==> config.mk <==
export PLATFORM = ihp-sg13g2
export DESIGN_NAME = wb32_sram16_bridge
export DESIGN_NICKNAME = d
export VERILOG_FILES = /design/src/rtl/wb32_sram16_pkg.sv /design/src/rtl/wb32_sram16_bridge.sv
export SDC_FILE = /design/constraint.sdc
export NUM_CORES = 1
export LEC_CHECK = 0
export ABC_AREA = 0
export BUFFER_PORTS_ARGS = -buffer_cell sg13g2_buf_4
export CAP_MARGIN = 40
export CORE_MARGIN = 20
export CORE_UTILIZATION = 30
export CTS_CLUSTER_SIZE = 7
export DETAILED_ROUTE_END_ITERATION = 8
export GPL_TIMING_DRIVEN = 0
export PLACE_DENSITY = 0.55
export SLEW_MARGIN = 20
export SYNTH_ARGS = -nofsm -noshare
export SYNTH_HDL_FRONTEND = slang
export SYNTH_SLANG_ARGS = --single-unit
==> constraint.sdc <==
create_clock -name clk_i -period 1.7 [get_ports clk_i]
set_input_delay 0.255 -clock clk_i [delete_from_list [all_inputs] [get_ports clk_i]]
set_output_delay 0.255 -clock clk_i [all_outputs]
set_load 0.05 [all_outputs]
==> src/rtl/wb32_sram16_pkg.sv <==
`default_nettype none
// +--------------------------------------------------------------------+
// | wb32_sram16_pkg                                                    |
// | FSM states and halfword-presence decode for the 32-to-16 bridge.   |
// | Rev 1.0                                                            |
// +--------------------------------------------------------------------+
package wb32_sram16_pkg;

  typedef enum logic [1:0] {
    IDLE = 2'd0,
    LO   = 2'd1,
    HI   = 2'd2,
    ACK  = 2'd3
  } state_t;

  localparam logic [1:0] SEL_LO = 2'b01;
  localparam logic [1:0] SEL_HI = 2'b10;

  // Bit 0 set when the low halfword has any byte enabled, bit 1 for the high one.
  function automatic logic [1:0] halves(input logic [3:0] sel);
    return {|sel[3:2], |sel[1:0]};
  endfunction

endpackage
`default_nettype wire

==> src/rtl/wb32_sram16_bridge.sv <==
`default_nettype none
// +--------------------------------------------------------------------+
// | wb32_sram16_bridge                                                 |
// | Wishbone 32-bit slave split into up to two 16-bit SRAM accesses.   |
// | Rev 1.0                                                            |
// +--------------------------------------------------------------------+
module wb32_sram16_bridge #(
  parameter int ADR_W = 20
) (
  input  logic             clk_i,
  input  logic             reset_i,
  input  logic             s_cyc_i,
  input  logic             s_stb_i,
  input  logic             s_we_i,
  input  logic [3:0]       s_sel_i,
  input  logic [ADR_W-3:0] s_adr_i,
  input  logic [31:0]      s_dat_i,
  output logic [31:0]      s_dat_o,
  output logic             s_ack_o,
  output logic [ADR_W-2:0] m_adr_o,
  output logic [15:0]      m_dat_o,
  input  logic [15:0]      m_dat_i,
  output logic [1:0]       m_sel_o,
  output logic             m_we_o,
  output logic             m_stb_o,
  input  logic             m_ack_i
);
  import wb32_sram16_pkg::*;

  state_t           state, state_nxt;
  logic [ADR_W-3:0] adr_q, adr_n;
  logic             we_q, we_n;
  logic [3:0]       sel_q, sel_n;
  logic [31:0]      dat_q, dat_n;
  logic [31:0]      rd_q, rd_n;
  logic             s_ack_n;
  logic [31:0]      s_dat_n;
  logic [ADR_W-2:0] m_adr_n;
  logic [15:0]      m_dat_n;
  logic [1:0]       m_sel_n;
  logic             m_we_n;
  logic             m_stb_n;
  logic [1:0]       pres;

  always_comb begin
    state_nxt = state;
    adr_n     = adr_q;
    we_n      = we_q;
    sel_n     = sel_q;
    dat_n     = dat_q;
    rd_n      = rd_q;
    s_ack_n   = 1'b0;
    s_dat_n   = s_dat_o;
    pres      = halves(sel_q);

    case (state)
      IDLE: begin
        rd_n = 32'd0;
        if (s_cyc_i && s_stb_i && !s_ack_o) begin
          adr_n = s_adr_i;
          we_n  = s_we_i;
          sel_n = s_sel_i;
          dat_n = s_dat_i;
          pres  = halves(s_sel_i);
          if ((pres & SEL_LO) != 2'b00)      state_nxt = LO;
          else if ((pres & SEL_HI) != 2'b00) state_nxt = HI;
          else                               state_nxt = ACK;
        end
      end
      LO: begin
        if (m_ack_i) begin
          if (!we_q) rd_n[15:0] = m_dat_i;
          if (!s_cyc_i)                      state_nxt = IDLE;
          else if ((pres & SEL_HI) != 2'b00) state_nxt = HI;
          else                               state_nxt = ACK;
        end
      end
      HI: begin
        if (m_ack_i) begin
          if (!we_q) rd_n[31:16] = m_dat_i;
          state_nxt = s_cyc_i ? ACK : IDLE;
        end
      end
      ACK: begin
        s_ack_n   = 1'b1;
        s_dat_n   = rd_q;
        state_nxt = IDLE;
      end
      default: state_nxt = IDLE;
    endcase
  end

  // Downstream outputs are a function of the state being entered, so they
  // are registered and steady for the whole SRAM cycle.
  always_comb begin
    m_stb_n = 1'b0;
    m_we_n  = 1'b0;
    m_sel_n = 2'b00;
    m_adr_n = '0;
    m_dat_n = 16'd0;
    if (state_nxt == LO) begin
      m_stb_n = 1'b1;
      m_we_n  = we_n;
      m_sel_n = sel_n[1:0];
      m_adr_n = {adr_n, 1'b0};
      m_dat_n = dat_n[15:0];
    end else if (state_nxt == HI) begin
      m_stb_n = 1'b1;
      m_we_n  = we_n;
      m_sel_n = sel_n[3:2];
      m_adr_n = {adr_n, 1'b1};
      m_dat_n = dat_n[31:16];
    end
  end

  always_ff @(posedge clk_i) begin
    if (reset_i) begin
      state   <= IDLE;
      adr_q   <= '0;
      we_q    <= 1'b0;
      sel_q   <= 4'd0;
      dat_q   <= 32'd0;
      rd_q    <= 32'd0;
      s_ack_o <= 1'b0;
      s_dat_o <= 32'd0;
      m_stb_o <= 1'b0;
      m_we_o  <= 1'b0;
      m_sel_o <= 2'b00;
      m_adr_o <= '0;
      m_dat_o <= 16'd0;
    end else begin
      state   <= state_nxt;
      adr_q   <= adr_n;
      we_q    <= we_n;
      sel_q   <= sel_n;
      dat_q   <= dat_n;
      rd_q    <= rd_n;
      s_ack_o <= s_ack_n;
      s_dat_o <= s_dat_n;
      m_stb_o <= m_stb_n;
      m_we_o  <= m_we_n;
      m_sel_o <= m_sel_n;
      m_adr_o <= m_adr_n;
      m_dat_o <= m_dat_n;
    end
  end

endmodule
`default_nettype wire

==> flow_metrics.env, run 1 <==
export IMPL_placementRows=52
export IMPL_finish_utilization_pct=43.91
export IMPL_overflow=0
export IMPL_core_area_um2=39530
export IMPL_antenna_found_initial=0
export IMPL_p_clk_share_pct=40.4
export IMPL_fin_nets=1088
export IMPL_critPathLaunchType="flip-flop"
export IMPL_r2r_end="m_dat_o[0]"
export IMPL_drv_fanout=1
export IMPL_drv_slew=0
export IMPL_avgSynthCellArea_um2=19.96
export IMPL_diodes=0
export IMPL_whs_path_depth=3
export IMPL_synth_distinct_cells=28
export IMPL_maxSlewHeadroom_pct=88.59
export IMPL_grt_max_degree=17
export IMPL_cts_sinks=161
export IMPL_skew_ns=0.008775
export IMPL_cts_root_buf="buf_8"
export IMPL_clock_latency_ns=0.37
export IMPL_end_kind="flip-flop"
export IMPL_crit_arrival_ns=1.85
export IMPL_pin_count=148
export IMPL_max_cap_violations=0
export IMPL_vdd_ir_drop_worst_mv=13.35
export IMPL_wl_per_cell_um=26.64
export IMPL_fin_crit_ns=1.617
export IMPL_die_height_um=241.4
export IMPL_die_area_um2=58290
export IMPL_routed_wl_um=26930
export IMPL_dpl_cell_area_um2=15770
export IMPL_tritoncts="done"
export IMPL_ys_warnings_count=1
export IMPL_rsz0062_at_grt="yes"
export IMPL_worstHoldStart="s_adr_i[0]"
export IMPL_hold_viol=0
export IMPL_grt_usage_pct=6.316
export IMPL_worst_pin_slew_ns=0.2861
export IMPL_p_switching_mw=1.634
export IMPL_p_int_mw=8.376
export IMPL_ant_nets=0
export IMPL_hp_class="input pin to flip-flop"
export IMPL_p_leak_nw=1501
export IMPL_worst_ep_required_time_ns=1.94
export IMPL_final_area_um2=17360
export IMPL_firstDrtPassIters=4
export IMPL_hold_path_end="adr_q[0]"
export IMPL_place_inst=959
export IMPL_dieWidth_um=241.4
export IMPL_start_util_pct=30.79
export IMPL_setup_viol=0
export IMPL_r2r_start="state[1]"
export IMPL_area_growth_pct=42.60
export IMPL_crit_type="flip-flop to flip-flop"
export IMPL_vias=5004
export IMPL_drive_gt1_share_pct=22.55
export IMPL_violations="fanout limit"
export IMPL_swShare_pct=16.32
export IMPL_fin_crit_sh_pct=95.12
export IMPL_grt_pass1_wl_um=41130
export IMPL_r2r_slack_ns=0.08
export IMPL_p_per_area_nw_per_um2=576.8
export IMPL_place_congestion=0.5189
export IMPL_hold_buffers=0
export IMPL_taps=0
export IMPL_port_buffer_count=146
export IMPL_netlist_instances=610
export IMPL_combinationalPowerShare_pct=6.7
export IMPL_cts_buffers=49
export IMPL_seqPwrFrac_pct=52.9
export IMPL_status="finished with violations"
export IMPL_worstPathMaxFanout=8
export IMPL_htree_num_levels=5
export IMPL_grt_pass1_vias=5635
export IMPL_max_freq_mhz=618.4
export IMPL_ys_seq_elements=161
export IMPL_r2r_cells=12
export IMPL_clkTransAtPathRegs_ns=0.03
export IMPL_via_per_inst=4.950
export IMPL_cts_buffer_depth=3
export IMPL_n_fill_cell=2373
export IMPL_ys_seq_area_share_pct=64.80
export IMPL_drt_iter0_markers=174
export IMPL_final_cells=1011
export IMPL_synth_area_um2=12170
export IMPL_drcViolationCount=0
export IMPL_dp_hpwl_um=21300
-- area by class of cell --
type                       instances  area [µm²]  share of cell area (%)
buffer                            49       549.8                   3.167
multi-input combinational        378        3614                   20.82
clock inverter                     1       5.443                 0.03136
inverter                          21       114.3                  0.6585
timing repair buffer             191        2515                   14.49
tie                              161        1168                   6.731
clock buffer                      49        1504                   8.665
sequential                       161        7887                   45.44
-- worst max path at each step --
stage / slack, ns / to / start
floorplan: 0.51 / m_dat_o[0] / state[1]
global placement: 0.31 / m_dat_o[15] / s_stb_i
detailed placement: -0.33 / m_dat_o[2] / state[1]
CTS: 0.008 / m_dat_o[0] / state[1]
global route: -0.02 / m_dat_o[0] / state[1]
finish: 0.08 / m_dat_o[0] / state[1]
-- power groups by stage --
stage                     Clock (mW)  Combinational (mW)  Sequential (mW)
after floorplan                    0               0.331             5.39
after global placement             0               0.621             5.34
after detailed placement           0               0.659             5.34
after CTS                       4.10               0.672             5.30
after global routing            4.29               0.741             5.30
final                           4.05               0.667             5.30
-- cell families after synthesis --
logic type,share of synthesized area (%)
AND/OR/NAND/NOR,15.43
flip-flops,64.80
AO/OA/AOI/OAI,8.889
buffers and inverters,5.456
multiplexers,5.366
other,0.05963
-- state kept, by name (all words and copies together), names as in the netlist --
| name | cells |
|---|---|
| dat_q | 32 |
| rd_q | 32 |
| s_dat_o | 32 |
| m_adr_o | 19 |
| adr_q | 18 |
| m_dat_o | 16 |
| sel_q | 4 |
| m_sel_o | 2 |
| state | 2 |
| m_stb_o | 1 |
| m_we_o | 1 |
| s_ack_o | 1 |
| we_q | 1 |
-- cell usage in the layout (no fill, tap or decap), types with 21 or more instances in the layout --
master / count
a21oi_1: 53
a22oi_1: 33
and2_1: 21
buf_1: 65
buf_4: 154
buf_8: 42
dfrbpq_1: 161
inv_1: 22
mux2_1: 36
nand2_1: 122
nor2_1: 36
nor2b_1: 22
o21ai_1: 21
tiehi: 161
-- critical path, cell delays in order (launching register included) --
cell	delay, ns
dfrbpq_1	0.18
buf_8	0.07
buf_4	0.08
nand2b_2	0.11
or4_1	0.16
buf_4	0.10
o21ai_1	0.16
buf_8	0.12
buf_8	0.08
buf_16	0.07
buf_4	0.11
nand4_1	0.16
o21ai_1	0.07
-- layer usage --
metal / wire (µm) / track usage, % / share of wire (%)
Metal5: 0 / 0 / 0
Metal4: 288 / 0 / 1.1
Metal3: 12670 / 10.80 / 47
Metal2: 13970 / 14.88 / 52
-- Yosys cell counts (all sizes together) --
cell	count	area share, %
dfrbpq	161	65
nand2	122	7.3
a21oi	53	4.0
buf	49	4.5
nor2	37	2.2
mux2	36	5.4
a22oi	33	2.9
nor2b	22	1.6
and2	21	1.6
inv	21	0.94
o21ai	21	1.6
nand4	18	1.6
nand2b	4	0.34
a21o	3	0.31
nor3	2	0.21
or2	2	0.15
a221oi	1	0.12
and3	1	0.10
nor4	1	0.18
or4	1	0.12
tiehi	1	0.060
-- what timing repair did --
item | CTS | global route
setup endpoints to repair | 73 | 24
cloned | 0 | 0
resized for setup | 14 | 6
pin swaps | 2 | 2
setup buffers | 2 | 0
-- metrics by stage --
| step | worst slack [ns] | total power [mW] | TNS, ns | hold WS [ns] |
|---|---|---|---|---|
| final | 0.08296 | 10.01 | 0 | 0.07264 |
| after global routing | -0.01773 | 10.34 | -0.01773 | 0.04779 |
| after floorplan | 0.5144 | 5.718 | 0 | 0.2737 |
| after CTS | 0.008309 | 10.07 | 0 | 0.04164 |
| after detailed placement | -0.3299 | 6.001 | -12.28 | 0.2818 |
| after global placement | 0.3136 | 5.961 | 0 | 0.2797 |
Power figures use the tool's default switching activity.
==> run 2, diff against run 1 <==
==> constraint.sdc (replaced) <==
create_clock -name clk_i -period 1.8 [get_ports clk_i]
set_input_delay 0.27 -clock clk_i [delete_from_list [all_inputs] [get_ports clk_i]]
set_output_delay 0.27 -clock clk_i [all_outputs]
set_load 0.05 [all_outputs]
==> run 2 against run 1 <==
  * The flow still finishes with violations (fanout limit)
  * Cell area shrank 0.16%
  * Hold slack better by 0.015 ns
  * Via count about the same
  * Global-route usage about the same
  * Sequential power decreased by 5.5%
  * Wire length is essentially flat
  * Combinational power down 6.3%
  * Critical endpoint is now m_dat_o[14]
  * Setup slack better by 0.047 ns
  * First-iteration DRC count increased by 9.2%
==> flow_metrics.env, run 2 (same netlist as run 1, synthesis figures left out) <==
export IMPL_status="finished with violations"
export IMPL_violations="fanout limit"
export IMPL_top_usage_layer="Metal2"
export IMPL_placementRows=52
export IMPL_dp_hpwl_um=21300
export IMPL_tritoncts="done"
export IMPL_drt_iter0_markers=190
export IMPL_max_cap_violations=0
export IMPL_seqPwrFrac_pct=53.0
export IMPL_overflow=0
export IMPL_cp_buffers_inverters=7
export IMPL_grt_pass1_wl_um=41100
export IMPL_clkTransAtPathRegs_ns=0.03
export IMPL_cts_buffer_depth=3
export IMPL_hold_slack_ns=0.08726
export IMPL_crit_arrival_ns=1.92
export IMPL_die_height_um=241.4
export IMPL_grt_util_metal3_pct=10.80
export IMPL_worstPathMaxFanout=8
export IMPL_combinationalPowerShare_pct=6.6
export IMPL_cts_root_buf="buf_8"
export IMPL_skew_ns=0.008894
export IMPL_firstDrtPassIters=4
export IMPL_hold_viol=0
export IMPL_critPathLaunchType="flip-flop"
export IMPL_finish_utilization_pct=43.84
export IMPL_start_util_pct=30.79
export IMPL_grt_pass1_vias=5627
export IMPL_ant_nets=0
export IMPL_final_area_um2=17330
export IMPL_grt_max_degree=17
export IMPL_vias=5002
export IMPL_maxSlewHeadroom_pct=88.57
export IMPL_clock_latency_ns=0.37
export IMPL_r2r_slack_ns=0.13
export IMPL_diodes=0
export IMPL_p_clk_share_pct=40.4
export IMPL_drcViolationCount=0
export IMPL_worstHoldStart="s_adr_i[0]"
export IMPL_cpMaxStageDelayCell="dfrbpq_1"
export IMPL_cp_cell_sequence="buf_8, buf_2, nand2b_2, or4_1, buf_4, o21ai_1, a21o_1, buf_8, buf_2, buf_8, buf_2, o21ai_1"
export IMPL_final_cell_mix="dfrbpq_1, tiehi, buf_4"
export IMPL_die_area_um2=58290
export IMPL_dieWidth_um=241.4
export IMPL_p_int_mw=7.906
export IMPL_drive_gt1_share_pct=22.48
export IMPL_routed_wl_um=26920
export IMPL_fin_crit_sh_pct=92.78
export IMPL_place_congestion=0.5189
export IMPL_swShare_pct=16.32
export IMPL_htree_num_levels=5
export IMPL_worst_ep_required_time_ns=2.05
export IMPL_vdd_ir_drop_worst_mv=12.53
export IMPL_fin_nets=1087
export IMPL_p_switching_mw=1.542
export IMPL_worst_pin_slew_ns=0.2866
export IMPL_via_per_inst=4.952
export IMPL_hp_class="input pin to flip-flop"
export IMPL_cp_top_family="buffers and inverters"
export IMPL_drv_slew=0
export IMPL_rsz0062_at_grt="no"
export IMPL_cts_sinks=161
export IMPL_max_stage_delay_ns=0.18
export IMPL_pin_count=148
export IMPL_dpl_cell_area_um2=15770
export IMPL_n_fill_cell=2374
export IMPL_grt_util_metal4_pct=0
export IMPL_fin_crit_ns=1.670
export IMPL_crit_start="state[1]"
export IMPL_cts_buffers=49
export IMPL_grt_usage_pct=6.313
export IMPL_setup_viol=0
export IMPL_hold_buffers=0
export IMPL_taps=0
export IMPL_port_buffer_count=146
export IMPL_antenna_found_initial=0
export IMPL_core_area_um2=39530
export IMPL_use_metal2_pct=14.86
export IMPL_area_growth_pct=42.38
export IMPL_fin_setup_tns_ns=0
export IMPL_max_freq_mhz=598.8
export IMPL_end_kind="flip-flop"
export IMPL_crit_type="flip-flop to flip-flop"
export IMPL_drv_fanout=1
export IMPL_r2r_start="state[1]"
export IMPL_reg_top3="dat_q x32, rd_q x32, s_dat_o x32"
export IMPL_wl_per_cell_um=26.66
export IMPL_finalPower_mw=9.450
export IMPL_p_per_area_nw_per_um2=545.3
export IMPL_p_leak_nw=1502
run 2: cell types whose count changed in the layout (fill, tap and decap cells not counted):
| cell | previous run | this run |
|---|---|---|
| buf_2 | 11 | 13 |
| buf_4 | 154 | 150 |
| nand2b_2 | 1 | 2 |
| buf_1 | 65 | 66 |
| nand2b_1 | 3 | 2 |
run 2: worst paths after layout:
kind,endpoint,cells past startpoint
worst max register to register,m_dat_o[14],12
worst min register to register,s_dat_o[0],2
worst max-delay path,m_dat_o[14],12
worst min-delay path,adr_q[0],3
run 2: layout make-up:
class	instances	area, µm²	share of cell area (%)
clock inverter	1	5.443	0.03141
tie	161	1168	6.742
buffer	49	549.8	3.172
sequential	161	7887	45.51
timing repair buffer	190	2482	14.32
inverter	21	114.3	0.6595
multi-input combinational	378	3620	20.89
clock buffer	49	1504	8.679
run 2: worst register-to-register path, stage by stage, from the launching register on:
cell	delay, ns
dfrbpq_1	0.18
buf_8	0.07
buf_2	0.10
nand2b_2	0.13
or4_1	0.16
buf_4	0.10
o21ai_1	0.12
a21o_1	0.12
buf_8	0.08
buf_2	0.14
buf_8	0.11
buf_2	0.14
o21ai_1	0.09
run 2: layer usage:
layer / wire (µm) / vias to the layer above
Metal5: 0 / -
Metal1: - / 2814
Metal2: 14050 / 2156
Metal4: 229 / 0
Metal3: 12640 / 32
run 2: through the flow:
| stage | instances | setup WS [ns] |
|---|---|---|
| floorplan | 770 | 0.6144 |
| global placement | 916 | 0.3986 |
| detailed placement | 959 | -0.2299 |
| CTS | 1009 | 0.02088 |
| global route | 1010 | 0.001415 |
| finish | 1010 | 0.1299 |
run 2: repair_timing:
action,CTS,global route
pin swaps,1,2
setup endpoints to repair,57,31
gates resized for setup,9,6
setup buffers,0,1
run 2: power groups by stage:
| stage | Combinational (mW) | Clock (mW) | Sequential (mW) |
|---|---|---|---|
| floorplan | 0.312 | 0 | 5.09 |
| global placement | 0.586 | 0 | 5.04 |
| detailed placement | 0.622 | 0 | 5.05 |
| CTS | 0.629 | 3.88 | 5.01 |
| global route | 0.694 | 4.06 | 5.01 |
| finish | 0.625 | 3.82 | 5.01 |
==> run 3, diff against run 2 <==
--- a/config.mk
+++ b/config.mk
@@ -14,6 +14,7 @@
 export DETAILED_ROUTE_END_ITERATION = 8
 export GPL_TIMING_DRIVEN = 0
 export PLACE_DENSITY = 0.55
+export SETUP_SLACK_MARGIN = 0.15
 export SLEW_MARGIN = 20
 export SYNTH_ARGS = -nofsm -noshare
 export SYNTH_HDL_FRONTEND = slang
==> run 3 against run 2 <==
  * The flow still finishes with violations (fanout limit)
  * First-iteration DRC count is 12% lower
  * Via count rose by 0.30%
  * Register-to-register slack better by 0.09 ns
  * Critical endpoint is now m_dat_o[0]
  * Highest routed layer unchanged
==> flow_metrics.env, run 3 (same netlist as run 1, synthesis figures left out) <==
export IMPL_p_leak_nw=1495
export IMPL_worst_pin_slew_ns=0.2769
export IMPL_grt_pass1_vias=5637
export IMPL_cts_root_buf="buf_8"
export IMPL_max_freq_mhz=630.9
export IMPL_grt_pass1_wl_um=41120
export IMPL_die_height_um=241.4
export IMPL_critPathLaunchType="flip-flop"
export IMPL_status="finished with violations"
export IMPL_place_congestion=0.5189
export IMPL_tritoncts="done"
export IMPL_drv_fanout=1
export IMPL_ant_nets=0
export IMPL_port_buffer_count=146
export IMPL_drive_gt1_share_pct=22.71
export IMPL_vdd_ir_drop_worst_mv=12.55
export IMPL_hold_buffers=0
export IMPL_dp_hpwl_um=21300
export IMPL_start_util_pct=30.79
export IMPL_crit_arrival_ns=1.82
export IMPL_n_fill_cell=2368
export IMPL_finish_utilization_pct=44.30
export IMPL_grt_usage_pct=6.316
export IMPL_pin_count=148
export IMPL_cts_buffers=49
export IMPL_setup_viol=0
export IMPL_taps=0
export IMPL_worst_ep_required_time_ns=2.04
export IMPL_clock_latency_ns=0.37
export IMPL_htree_num_levels=5
export IMPL_clkTransAtPathRegs_ns=0.03
export IMPL_routed_wl_um=27000
export IMPL_max_cap_violations=0
export IMPL_final_cell_mix="tiehi, dfrbpq_1, buf_4"
export IMPL_overflow=0
export IMPL_worstPathMaxFanout=8
export IMPL_cts_sinks=161
export IMPL_r2r_cells=12
export IMPL_hold_viol=0
export IMPL_whs_path_depth=3
export IMPL_hold_slack_ns=0.08660
export IMPL_antenna_found_initial=0
export IMPL_area_growth_pct=43.87
export IMPL_violations="fanout limit"
export IMPL_maxSlewHeadroom_pct=88.96
export IMPL_drv_slew=0
export IMPL_metal3_length_um=12650
export IMPL_fin_crit_sh_pct=88.06
export IMPL_hp_class="input pin to flip-flop"
export IMPL_final_area_um2=17510
export IMPL_core_area_um2=39530
export IMPL_drcViolationCount=0
export IMPL_wl_metal2_um=14110
export IMPL_drt_iter0_markers=168
export IMPL_dpl_cell_area_um2=15770
export IMPL_diodes=0
export IMPL_fin_crit_ns=1.585
export IMPL_firstDrtPassIters=4
export IMPL_dieWidth_um=241.4
export IMPL_skew_ns=0.008762
export IMPL_route_metal4_wl_um=241
export IMPL_crit_type="flip-flop to flip-flop"
export IMPL_grt_max_degree=17
export IMPL_fin_nets=1094
export IMPL_p_per_area_nw_per_um2=541.2
export IMPL_placementRows=52
export IMPL_via_per_inst=4.933
export IMPL_reg_top3="dat_q x32, rd_q x32, s_dat_o x32"
export IMPL_wl_per_cell_um=26.55
export IMPL_final_common_cell="tiehi"
export IMPL_vias=5017
export IMPL_die_area_um2=58290
export IMPL_rsz0062_at_grt="no"
export IMPL_cts_buffer_depth=3
export IMPL_end_kind="flip-flop"
## run 3: cell types whose count changed in the layout (fill, tap and decap cells not counted), sizes merged
cell / change
buf: +7
## run 3: metrics by stage
stage | setup TNS, ns | power (mW) | cells | worst slack [ns]
6_report | 0 | 9.478 | 1017 | 0.2150
4_1_cts | 0 | 9.517 | 1011 | 0.1472
5_1_grt | 0 | 9.787 | 1017 | 0.1445
3_3_place_gp | 0 | 5.630 | 916 | 0.3986
2_1_floorplan | 0 | 5.400 | 770 | 0.6144
3_5_place_dp | -5.924 | 5.668 | 959 | -0.2299
## run 3: report_power, final
part | internal, mW | total, mW | switching (mW)
registers | 4.99 | 5.01 | 0.0199
clock network | 2.63 | 3.82 | 1.18
logic | 0.309 | 0.653 | 0.344
total | 7.93 | 9.48 | 1.55
## run 3: metal layers
| layer | GRT usage, % | share of wire (%) |
|---|---|---|
| Metal2 | 14.88 | 52 |
| Metal3 | 10.80 | 47 |
| Metal4 | 0 | 0.89 |
| Metal5 | 0 | 0 |
## run 3: worst paths after layout
kind,from,endpoint,slack (ns)
max,state[1],m_dat_o[0],0.21
min reg2reg,rd_q[0],s_dat_o[0],0.29
min,s_adr_i[0],adr_q[0],0.09
max reg2reg,state[1],m_dat_o[0],0.21
## run 3: what timing repair did
action / CTS / global route
gates cloned: 0 / 0
resized for setup: 16 / 14
pin swaps: 2 / 4
endpoints found under the setup margin: 75 / 33
setup buffers: 2 / 6
## run 3: critical path, stage by stage, from the launching register on
cell and delay (ns):
dfrbpq_2 0.18, buf_8 0.07, buf_16 0.07, nand2b_2 0.11, or4_1 0.22, buf_8 0.09
o21ai_1 0.16, buf_8 0.13, buf_16 0.07, buf_16 0.06, buf_16 0.07, nand4_1 0.15
o21ai_1 0.07
## run 3: layout make-up
class                           instances  area (µm²)  share of cell area (%)
Tie cell                              161        1168                   6.672
Inverter                               21       114.3                  0.6527
Clock buffer                           49        1504                   8.589
Multi-Input combinational cell        378        3620                   20.67
Timing Repair Buffer                  197        2653                   15.15
Clock inverter                          1       5.443                 0.03108
Buffer                                 49       558.8                   3.191
Sequential cell                       161        7889                   45.05
